## src/rtl/adc_sample_arbiter.sv

```systemverilog
// adc_sample_arbiter: merges left/right ADC sample strobes into one tagged valid/ready stream.
// Word layout {ch, ovr, seq, sample}; ch 0 = left, 1 = right.
// Optional overrun statistics counters are enabled by defining ADC_SAMPLE_ARBITER_STATS_EN.
module adc_sample_arbiter #(
    parameter int DATA_WIDTH = 12,
    parameter int SEQ_WIDTH  = 2,
    parameter int CNT_WIDTH  = 16
) (
    input  logic                              clock,
    input  logic                              reset,
    input  logic                              enable,
    input  logic [DATA_WIDTH-1:0]             ldata,
    input  logic                              lstrb,
    input  logic [DATA_WIDTH-1:0]             rdata,
    input  logic                              rstrb,
    output logic [DATA_WIDTH+SEQ_WIDTH+1:0]   m_data,
    output logic                              m_valid,
    input  logic                              m_ready,
    output logic [CNT_WIDTH-1:0]              lovr_cnt,
    output logic [CNT_WIDTH-1:0]              rovr_cnt
);
    logic [1:0]            strb, full, ovr, gnt, ovr_ev;
    logic [DATA_WIDTH-1:0] din [2];
    logic [DATA_WIDTH-1:0] sdata [2];
    logic [SEQ_WIDTH-1:0]  sseq [2];
    logic [SEQ_WIDTH-1:0]  seq [2];
    logic                  ptr, load, sel;

    assign strb   = {rstrb, lstrb} & {2{enable}};
    assign din[0] = ldata;
    assign din[1] = rdata;
    assign load   = !m_valid || m_ready;
    assign sel    = gnt[1];

    // Round-robin grant: a lone full slot wins, the pointer breaks ties.
    always_comb begin
        gnt[0] = load && full[0] && (!full[1] || !ptr);
        gnt[1] = load && full[1] && (!full[0] || ptr);
        ovr_ev = strb & full & ~gnt;
    end

    // Per-channel slot capture, sequence numbering and sticky overrun flag.
    always_ff @(posedge clock or posedge reset) begin
        if (reset) begin
            full <= '0;
            ovr  <= '0;
            for (int i = 0; i < 2; i++) begin
                sdata[i] <= '0;
                sseq[i]  <= '0;
                seq[i]   <= '0;
            end
        end else begin
            for (int i = 0; i < 2; i++) begin
                if (strb[i]) begin
                    full[i]  <= 1'b1;
                    sdata[i] <= din[i];
                    sseq[i]  <= seq[i];
                    seq[i]   <= seq[i] + SEQ_WIDTH'(1);
                end else if (gnt[i]) begin
                    full[i] <= 1'b0;
                end
                if (ovr_ev[i])
                    ovr[i] <= 1'b1;
                else if (gnt[i])
                    ovr[i] <= 1'b0;
            end
        end
    end

    // Output register and arbitration pointer; pointer moves only on contended grants.
    always_ff @(posedge clock or posedge reset) begin
        if (reset) begin
            m_valid <= 1'b0;
            m_data  <= '0;
            ptr     <= 1'b0;
        end else if (load) begin
            m_valid <= |full;
            if (|full)
                m_data <= {sel, ovr[sel], sseq[sel], sdata[sel]};
            if (&full)
                ptr <= !sel;
        end
    end

`ifdef ADC_SAMPLE_ARBITER_STATS_EN
    logic [CNT_WIDTH-1:0] cnt [2];

    // Saturating overrun event counters, cleared only by reset.
    always_ff @(posedge clock or posedge reset) begin
        if (reset) begin
            cnt[0] <= '0;
            cnt[1] <= '0;
        end else begin
            for (int i = 0; i < 2; i++)
                if (ovr_ev[i] && cnt[i] != '1)
                    cnt[i] <= cnt[i] + CNT_WIDTH'(1);
        end
    end

    assign lovr_cnt = cnt[0];
    assign rovr_cnt = cnt[1];
`else
    assign lovr_cnt = '0;
    assign rovr_cnt = '0;
`endif
endmodule

```

## config.mk

```make
export PLATFORM = ihp-sg13g2
export DESIGN_NAME = adc_sample_arbiter
export DESIGN_NICKNAME = d
export VERILOG_FILES = /design/src/rtl/adc_sample_arbiter.sv
export SDC_FILE = /design/constraint.sdc
export NUM_CORES = 1
export LEC_CHECK = 0
export BUFFER_PORTS_ARGS = -buffer_cell sg13g2_buf_2
export CORE_MARGIN = 20
export CORE_UTILIZATION = 47
export DETAILED_ROUTE_END_ITERATION = 8
export GPL_TIMING_DRIVEN = 0
export PLACE_DENSITY = 0.86
export REMOVE_ABC_BUFFERS = 1
export SLEW_MARGIN = 10
export SYNTH_ARGS = -nofsm -noshare
export SYNTH_HDL_FRONTEND = slang
export SYNTH_SLANG_ARGS = --single-unit
```

## constraint.sdc

```tcl
create_clock -name clock -period 1.2 [get_ports clock]
set_input_delay 0.06 -clock clock [delete_from_list [all_inputs] [get_ports clock]]
set_output_delay 0.06 -clock clock [all_outputs]
set_load 0.1 [all_outputs]
```

==> results.json, run 1 <==
{
  "area_delta_synth_final_pct": 11.0,
  "cts_tree": "built",
  "status": "complete, no violations",
  "worst_pin_slew_ps": 274,
  "grt_pass1_vias": 1710,
  "synthMuxAreaShare": 0.106,
  "timing.final.ws_setup_ps": 87.5,
  "rsz0062_at_grt": "no",
  "ys_warn_count": 1,
  "dieWidth_um": 137,
  "hold_buffers": 0,
  "syn_area_per_cell_um2": 20.4,
  "yosys.area_share.simple": 0.0496,
  "synthesis.instances": 217,
  "drv_slew": 0,
  "dp_hpwl_um": 6640,
  "critPathLaunchType": "register",
  "max-clock-path-buffers": 2,
  "die_h_um": 137,
  "power_density_nw_per_um2": 1310,
  "hold_viol": 0,
  "critPathMaxFanout": 8,
  "taps": 0,
  "antenna_left": 0,
  "dieArea_um2": 18800,
  "synth_compound_area_frac": 0.0998,
  "required_ps": 1300,
  "slew_headroom": 0.891,
  "numCtsBuffers": 9,
  "layout.nets": 314,
  "htreeDepth": 3,
  "boundaryPins": 79,
  "diodes": 0,
  "cts_sinks": 54,
  "crit_type": "reg2reg",
  "synth.area.top_cells": "dfrbpq_1, mux2_1, buf_1",
  "total_leakage_power_nw": 268,
  "setup_tns_ps": 0,
  "fin_crit_sh": 0.927,
  "fin_crit_ps": 1110,
  "grt_max_degree": 9,
  "cts_root_buf": "buf_4",
  "insertion_delay_ps": 230,
  "ys_seq_area_frac": 0.597,
  "drtPass1Iterations": 4,
  "via_per_inst": 5.49,
  "grt_pass1_wl_um": 12400,
  "drive_above_1_share": 0.229,
  "synth_comb_area_leader": "buffers and inverters",
  "cp-end-kind": "register",
  "yosys.area_share.xor_xnor": 0.0164,
  "dp_slack_ps": 84.1,
  "wl_um": 8220,
  "fillers": 469,
  "yosys.area.top_type": "dfrbpq_1",
  "worstPathArrival_ps": 1210,
  "drv_fanout": 0,
  "hold_path_class": "in2reg",
  "std_cell_rows": 24,
  "drc_errors": 0,
  "skew_ps": 6.06,
  "gp_congestion": 0.535,
  "synthDistinctLibCells": 23,
  "yosysTopAreaCellShare": 0.597,
  "portBuffers": 46,
  "post-cts-setup-buffers": 0,
  "syn-cell-area_um2": 4430,
  "cts.reportedPaths.clkPinSlew_ps": 50,
  "postCtsResizedCells": 0,
  "wl_per_cell_um": 28.9,
  "grt.overflow.total": 0,
  "setup_viol": 0,
  "grtUsageTotal": 0.0599,
  "cap_violations": 0,
  "r2r_slack_ps": 90,
  "clock.fmax_mhz": 899,
  "coreArea_um2": 8750,
  "vias": 1558,
  "antenna_found_initial": 0,
  "drtIter0Drc": 94,
  "initial_core_util": 0.506,
  "peakVddDrop_mv": 9.51,
  "ys_seq_elements": 54
}
worst paths after layout:
check                         start          to  depth (start not counted)
max                         full[0]  m_data[12]                          5
min                        rdata[3]    sdata[3]                          2
max reg2reg                 full[0]  m_data[12]                          5
min reg2reg                  seq[0]      seq[0]                          1
max in group asynchronous     reset     sseq[1]                          5
min in group asynchronous     reset     sseq[3]                          3
cell usage in the layout, fill, tap and decap left out:
cell,count
buf_4,9
dfrbpq_1,54
o21ai_1,4
nand2b_1,1
xnor2_1,5
inv_1,23
a21oi_1,10
nor2_1,1
and3_1,1
mux2_1,26
tielo,32
nand2_1,19
a22oi_1,16
a21oi_2,8
buf_2,46
and2_1,1
nand3_1,2
nand2_2,1
buf_1,22
a21o_1,2
nand2b_2,1
synthesized netlist by cell type (all sizes together):
| library cell | n |
|---|---|
| dfrbpq | 54 |
| buf | 43 |
| mux2 | 26 |
| inv | 21 |
| nand2 | 20 |
| a21oi | 18 |
| a22oi | 16 |
| xnor2 | 5 |
| o21ai | 4 |
| a21o | 2 |
| nand2b | 2 |
| nand3 | 2 |
| and2 | 1 |
| and3 | 1 |
| nor2 | 1 |
| tielo | 1 |
cell type report:
| type | count | area [µm²] | share of cell area |
|---|---|---|---|
| clock inverter | 2 | 10.9 | 0.00221 |
| clock buffer | 9 | 131 | 0.0266 |
| tie | 32 | 232 | 0.0472 |
| timing repair buffer | 68 | 577 | 0.117 |
| multi-input combinational | 98 | 1210 | 0.245 |
| inverter | 21 | 114 | 0.0232 |
| sequential | 54 | 2650 | 0.538 |
kinds of logic (layout without fill, tap and decap cells):
logic type             count (synthesis)  in the layout
multiplexers                          26             26
other                                  1             32
XOR/XNOR                               5              5
AND/OR/NAND/NOR                       27             27
AO/OA/AOI/OAI                         40             40
buffers and inverters                 64            100
flip-flops                            54             54
metal layers:
metal | global-route usage | routed length [µm] | vias to the layer above
Metal5 | 0 | 0 | -
Metal4 | 0 | 45 | 0
Metal3 | 0.0919 | 3550 | 14
Metal2 | 0.155 | 4630 | 713
Metal1 | - | - | 831
report_power, final:
group / internal [W] / total, W / switching, W
Clock: 0.000282 / 0.000651 / 0.000369
Sequential: 0.00322 / 0.00344 / 0.000220
Combinational: 0.000558 / 0.00233 / 0.00178
Total: 0.00406 / 0.00642 / 0.00237
critical path, cell delays in order (launching register included):
cell and delay (ps):
dfrbpq_1 230, nand2b_1 70, and3_1 190, buf_1 270, a21oi_1 140, a22oi_1 90
sequential cells by signal, summed over array words and instances (netlist names):
signal,count
sdata,24
m_data,16
seq,4
sseq,4
full,2
ovr,2
m_valid,1
ptr,1
through the flow:
stage | hold slack, ps | area [µm²] | total power (W) | instances | util
6_report | 16.9 | 4920 | 0.00642 | 284 | 0.562
5_1_grt | 4.48 | 4920 | 0.00667 | 284 | 0.562
4_1_cts | 10.4 | 4920 | 0.00646 | 284 | 0.562
3_5_place_dp | 252 | 4780 | 0.00582 | 273 | 0.546
3_3_place_gp | 249 | 4620 | 0.00577 | 251 | 0.527
2_1_floorplan | 189 | 4200 | 0.00529 | 205 | -
(Power assumes the default switching activity.)
==> run 2: changes to the inputs <==
--- a/config.mk
+++ b/config.mk
@@ -10,7 +10,7 @@
 export CORE_UTILIZATION = 47
 export DETAILED_ROUTE_END_ITERATION = 8
 export GPL_TIMING_DRIVEN = 0
-export PLACE_DENSITY = 0.86
+export PLACE_DENSITY_LB_ADDON = 0.15
 export REMOVE_ABC_BUFFERS = 1
 export SLEW_MARGIN = 10
 export SYNTH_ARGS = -nofsm -noshare
==> results.json, run 2 (synthesis gave the netlist of run 1 again) <==
{
  "antenna_left": 0,
  "setup_tns_ps": 0,
  "largest_register": "sdata",
  "fin_crit_sh": 0.913,
  "fin_crit_ps": 1100,
  "worst_pin_slew_ps": 280,
  "dieWidth_um": 137,
  "drv_slew": 0,
  "cts_sinks": 54,
  "drv_fanout": 0,
  "drive_above_1_share": 0.240,
  "coreArea_um2": 8750,
  "reg2reg_from": "ptr",
  "p_comb_frac": 0.369,
  "crit_type": "reg2reg",
  "drtPass1Iterations": 4,
  "largest_reg_flops": 24,
  "total_leakage_power_nw": 261,
  "rsz0062_at_grt": "no",
  "dp_hpwl_um": 6440,
  "numCtsBuffers": 9,
  "timing.final.ws_setup_ps": 105,
  "hold_depth": 2,
  "gp_congestion": 0.554,
  "clkPwrFrac": 0.102,
  "stdcell_count": 292,
  "critPathLaunchType": "register",
  "seq_power_share": 0.529,
  "worstPathArrival_ps": 1200,
  "initial_core_util": 0.506,
  "post-cts-setup-buffers": 0,
  "status": "complete, no violations",
  "dieArea_um2": 18800,
  "critPathMaxFanout": 8,
  "p_sw_frac": 0.366,
  "p_sw_w": 0.00237,
  "reg_top3": "sdata (24), m_data (16)",
  "cts_root_buf": "buf_4",
  "p_int_w": 0.00411,
  "die_h_um": 137,
  "startpoint": "ptr",
  "metal2Wirelength_um": 4270,
  "via_per_inst": 5.30,
  "grt_pass1_vias": 1693,
  "r2r_slack_ps": 100,
  "cp-end-kind": "register",
  "grt_max_degree": 9,
  "fillers": 463,
  "diodes": 0,
  "slew_headroom": 0.888,
  "peakVddDrop_mv": 7.37,
  "std_cell_rows": 24,
  "dp.cells": 274,
  "antenna_found_initial": 0,
  "timing.rr.end": "m_data[8]",
  "boundaryPins": 79,
  "dr_wl_metal3_um": 3860,
  "htreeDepth": 3,
  "dp_slack_ps": -143,
  "hold_end": "sdata[23]",
  "insertion_delay_ps": 230,
  "vias": 1549,
  "mostFrequentLayoutCells": "dfrbpq_1, buf_2, tielo, mux2_1, inv_1",
  "hold_viol": 0,
  "wl_um": 8190,
  "area_delta_synth_final_pct": 14.3,
  "dr_wl_metal4_um": 50,
  "grtUsageTotal": 0.0602,
  "setup_viol": 0,
  "cts_tree": "built",
  "cap_violations": 0,
  "drc_errors": 0,
  "hold_path_class": "in2reg",
  "grt.overflow.total": 0,
  "layout.nets": 322,
  "clock.fmax_mhz": 913,
  "worstHoldStart": "ldata[11]",
  "mostFrequentLayoutCell": "dfrbpq_1",
  "portBuffers": 46,
  "wl_per_cell_um": 28.0,
  "required_ps": 1300,
  "grt_pass1_wl_um": 12200,
  "power.total_w": 0.00648,
  "taps": 0,
  "fin_hold_ws_ps": 15.8,
  "max-clock-path-buffers": 2,
  "cts.reportedPaths.clkPinSlew_ps": 50,
  "power_density_nw_per_um2": 1280,
  "reg2reg_depth": 6,
  "drtIter0Drc": 51,
  "skew_ps": 3.64
}
==> run 2: changes by cell type in the layout (fill, tap and decap cells not counted) <==
| cell | before | now |
|---|---|---|
| buf_8 | 0 | 1 |
| buf_2 | 46 | 50 |
| dlygate4sd3_1 | 0 | 7 |
| buf_1 | 22 | 18 |
==> run 2: power by group through the flow <==
stage	Sequential [W]	Clock (W)	Combinational, W
floorplan	0.00439	0	0.000903
global placement	0.00346	0	0.00234
detailed placement	0.00347	0	0.00235
CTS	0.00344	0.000675	0.00237
global route	0.00347	0.000731	0.00254
finish	0.00343	0.000659	0.00239
==> run 2: cell type report <==
class | instances | area (µm²) | share of cell area
Sequential cell | 54 | 2650 | 0.523
Multi-Input combinational cell | 98 | 1210 | 0.238
Timing Repair Buffer | 76 | 722 | 0.143
Tie cell | 32 | 232 | 0.0459
Clock buffer | 9 | 131 | 0.0258
Inverter | 21 | 114 | 0.0226
Clock inverter | 2 | 10.9 | 0.00215
==> run 2: routing by layer <==
layer / vias up / GRT usage / part of all wire
Metal5: - / 0 / 0
Metal4: 0 / 0 / 0.0061
Metal3: 4 / 0.0999 / 0.47
Metal2: 699 / 0.147 / 0.52
Metal1: 846 / - / -
==> run 2: worst max path at each step <==
stage                            end  slack [ps]
after global placement     m_data[8]        -860
after floorplan           m_data[15]        -320
final                      m_data[8]         100
after detailed placement  m_data[10]        -140
after CTS                 m_data[11]          10
after global routing      m_data[11]          10
==> run 2: worst max-delay path, cell delays in order, from the launching register on <==
cell,delay (ps)
dfrbpq_1,210
nand2b_1,90
and3_1,220
buf_8,140
buf_2,140
a21oi_1,90
a22oi_1,70
==> run 2: metrics by stage <==
stage | util | area [µm²]
final | 0.578 | 5060
after global routing | 0.578 | 5060
after CTS | 0.563 | 4930
after detailed placement | 0.546 | 4780
after global placement | 0.527 | 4620
after floorplan | - | 4200
==> run 2: repair_timing <==
action,in CTS,in global routing
endpoints found under the setup margin,15,14
hold buffers,0,7
pin swaps,0,0
endpoints found under the hold margin,0,7
cloned,0,0
gates resized for setup,4,3
==> run 3: changes to the inputs <==
--- a/config.mk
+++ b/config.mk
@@ -5,6 +5,7 @@
 export SDC_FILE = /design/constraint.sdc
 export NUM_CORES = 1
 export LEC_CHECK = 0
+export ABC_AREA = 1
 export BUFFER_PORTS_ARGS = -buffer_cell sg13g2_buf_2
 export CORE_MARGIN = 20
 export CORE_UTILIZATION = 47
==> results.json, run 3 <==
{
  "hold_depth": 3,
  "skew_ps": 3.65,
  "drc_errors": 0,
  "hold_end": "sdata[20]",
  "critPathLaunchType": "register",
  "dr_wl_metal3_um": 3930,
  "design_area_um2": 5430,
  "timing.final.ws_setup_ps": 113,
  "drtPass1Iterations": 4,
  "synthDistinctLibCells": 18,
  "coreArea_um2": 9210,
  "drive_above_1_share": 0.174,
  "max-clock-path-buffers": 2,
  "ys_warn_count": 1,
  "reg_top3": "sdata (24), m_data (16)",
  "via_per_inst": 5.04,
  "taps": 0,
  "synth_most_common_cell": "nand2_1",
  "multi_input_area_um2": 1290,
  "drv_slew": 0,
  "worst_pin_slew_ps": 242,
  "ys.flop_type": "dfrbpq_1",
  "dp_slack_ps": -215,
  "largest_reg_flops": 24,
  "cts_root_buf": "buf_4",
  "cp_common_cell": "nand2_1",
  "std_cell_rows": 25,
  "worstPathCellList": "inv_1, a22oi_1, buf_8, inv_2, buf_2, buf_4, nand2_1, nand2_1",
  "dp_hpwl_um": 6630,
  "fillers": 510,
  "grt_pass1_vias": 2025,
  "hold_viol": 0,
  "power.total_w": 0.00650,
  "ys_seq_area_frac": 0.587,
  "drtIter0Drc": 90,
  "timing.rr.end": "m_data[10]",
  "dieWidth_um": 138,
  "synth_common_cells": "nand2_1, dfrbpq_1, buf_1",
  "cpPeakStageDelay_ps": 230,
  "diodes": 0,
  "required_ps": 1320,
  "p_int_w": 0.00406,
  "wl_um": 8680,
  "r2r_slack_ps": 110,
  "synthMuxAreaShare": 0,
  "vias": 1909,
  "layout.nets": 409,
  "largest_register": "sdata",
  "portBuffers": 46,
  "slew_headroom": 0.903,
  "grt.overflow.total": 0,
  "syn_area_per_cell_um2": 15.4,
  "cap_violations": 0,
  "mostFrequentLayoutCells": "nand2_1, dfrbpq_1, buf_2, inv_1, tielo",
  "total_leakage_power_nw": 263,
  "mostFrequentLayoutCell": "nand2_1",
  "htreeDepth": 3,
  "grtUsageTotal": 0.0640,
  "insertion_delay_ps": 230,
  "p_sw_w": 0.00244,
  "grt_pass1_wl_um": 13400,
  "synth_compound_area_frac": 0.0749,
  "initial_core_util": 0.489,
  "antenna_found_initial": 0,
  "ys_seq_elements": 54,
  "dr_wl_metal4_um": 60,
  "synthesis.instances": 292,
  "p_comb_frac": 0.385,
  "reg2reg_from": "full[0]",
  "seq_area_um2": 2650,
  "cts_tree": "built",
  "seq_power_share": 0.514,
  "cp-end-kind": "register",
  "fin_crit_ps": 1090,
  "cp_slowest_cell": "dfrbpq_1",
  "cts_sinks": 54,
  "cts.reportedPaths.clkPinSlew_ps": 50,
  "metal2Wirelength_um": 4690,
  "reg2reg_depth": 8,
  "yosys.area_share.simple": 0.195,
  "area_delta_synth_final_pct": 20.7,
  "crit_type": "reg2reg",
  "power_density_nw_per_um2": 1200,
  "yosysTopAreaCellShare": 0.587,
  "numCtsBuffers": 9,
  "fin_crit_sh": 0.906,
  "setup_viol": 0,
  "gp_congestion": 0.528,
  "clkPwrFrac": 0.101,
  "yosys.area.top_type": "dfrbpq_1",
  "worstHoldStart": "ldata[8]",
  "die_h_um": 138,
  "hold_path_class": "in2reg",
  "synth_comb_area_leader": "simple AND/OR/NAND/NOR gates",
  "yosys.area_share.xor_xnor": 0.0161,
  "synth.area.top_cells": "dfrbpq_1, nand2_1, nand3_1",
  "wl_per_cell_um": 22.9,
  "critPathMaxFanout": 8,
  "status": "complete, no violations",
  "dieArea_um2": 19000,
  "drv_fanout": 0,
  "peakVddDrop_mv": 8.79,
  "worstPathArrival_ps": 1210,
  "grt_max_degree": 9,
  "placed_area_um2": 4990,
  "boundaryPins": 79,
  "clock.fmax_mhz": 920,
  "antenna_left": 0,
  "syn-cell-area_um2": 4500,
  "p_sw_frac": 0.375
}
[run 3: cell count changes after synthesis, sizes merged, moves of 15 or more]
cell,delta
nand2,+36
nand3,+28
mux2,-26
nor2,+25
inv,+17
a22oi,-15
[run 3: timing repair]
item,in CTS,in global routing
setup buffers,0,1
gates resized for setup,4,5
hold endpoints to repair,15,1
hold buffers,15,1
cloned,0,0
endpoints found under the setup margin,14,16
pin swaps,0,1
[run 3: worst max path at each step]
stage                  from          to  depth (start not counted)
finish              full[0]  m_data[10]                          8
global route        full[0]  m_data[12]                          8
global placement      reset   sdata[19]                          2
CTS                 full[0]  m_data[12]                          8
detailed placement  full[0]  m_data[12]                          8
floorplan           m_valid  m_data[15]                          3
[run 3: critical path, delay by kind of cell (launching register included)]
| kind | cells | cell delay [ps] |
|---|---|---|
| AO/OA/AOI/OAI | 1 | 150 |
| buffers and inverters | 5 | 500 |
| flip-flops | 1 | 230 |
| AND/OR/NAND/NOR | 2 | 90 |
[run 3: power by group through the flow]
stage	Combinational, W	Clock (W)	Sequential, W
3_5_place_dp	0.00243	0	0.00337
5_1_grt	0.00268	0.000726	0.00338
4_1_cts	0.00248	0.000676	0.00334
3_3_place_gp	0.00233	0	0.00336
2_1_floorplan	0.000875	0	0.00430
6_report	0.00250	0.000659	0.00334
[run 3: area by class of cell]
cell class | instances | area share
Clock buffer | 9 | 0.0240
Inverter | 38 | 0.0391
Tie cell | 32 | 0.0427
Clock inverter | 2 | 0.00200
Timing Repair Buffer | 90 | 0.168
Sequential cell | 54 | 0.487
Multi-Input combinational cell | 154 | 0.237
[run 3: logic make-up after synthesis]
logic type | Yosys count
AOI/OAI and AO/OA | 36
xor gates and xnor gates | 5
buffers and inverters | 83
DFF | 54
other | 1
and+or+nand+nor | 113
[run 3: metal layers]
| metal | global-route usage | part of all wire | up-vias |
|---|---|---|---|
| Metal1 | - | - | 1067 |
| Metal2 | 0.162 | 0.54 | 828 |
| Metal3 | 0.101 | 0.45 | 14 |
| Metal4 | 0 | 0.0069 | 0 |
| Metal5 | 0 | 0 | - |
[run 3: stage by stage]
| step | hold slack [ps] | utilization | std cells | TNS, ps |
|---|---|---|---|---|
| floorplan | 174 | - | 278 | -3470 |
| global placement | 236 | 0.521 | 324 | -31800 |
| detailed placement | 240 | 0.542 | 351 | -1690 |
| CTS | 0.156 | 0.585 | 377 | 0 |
| global route | 7.60 | 0.590 | 379 | -13.4 |
| finish | 4.23 | 0.590 | 379 | 0 |
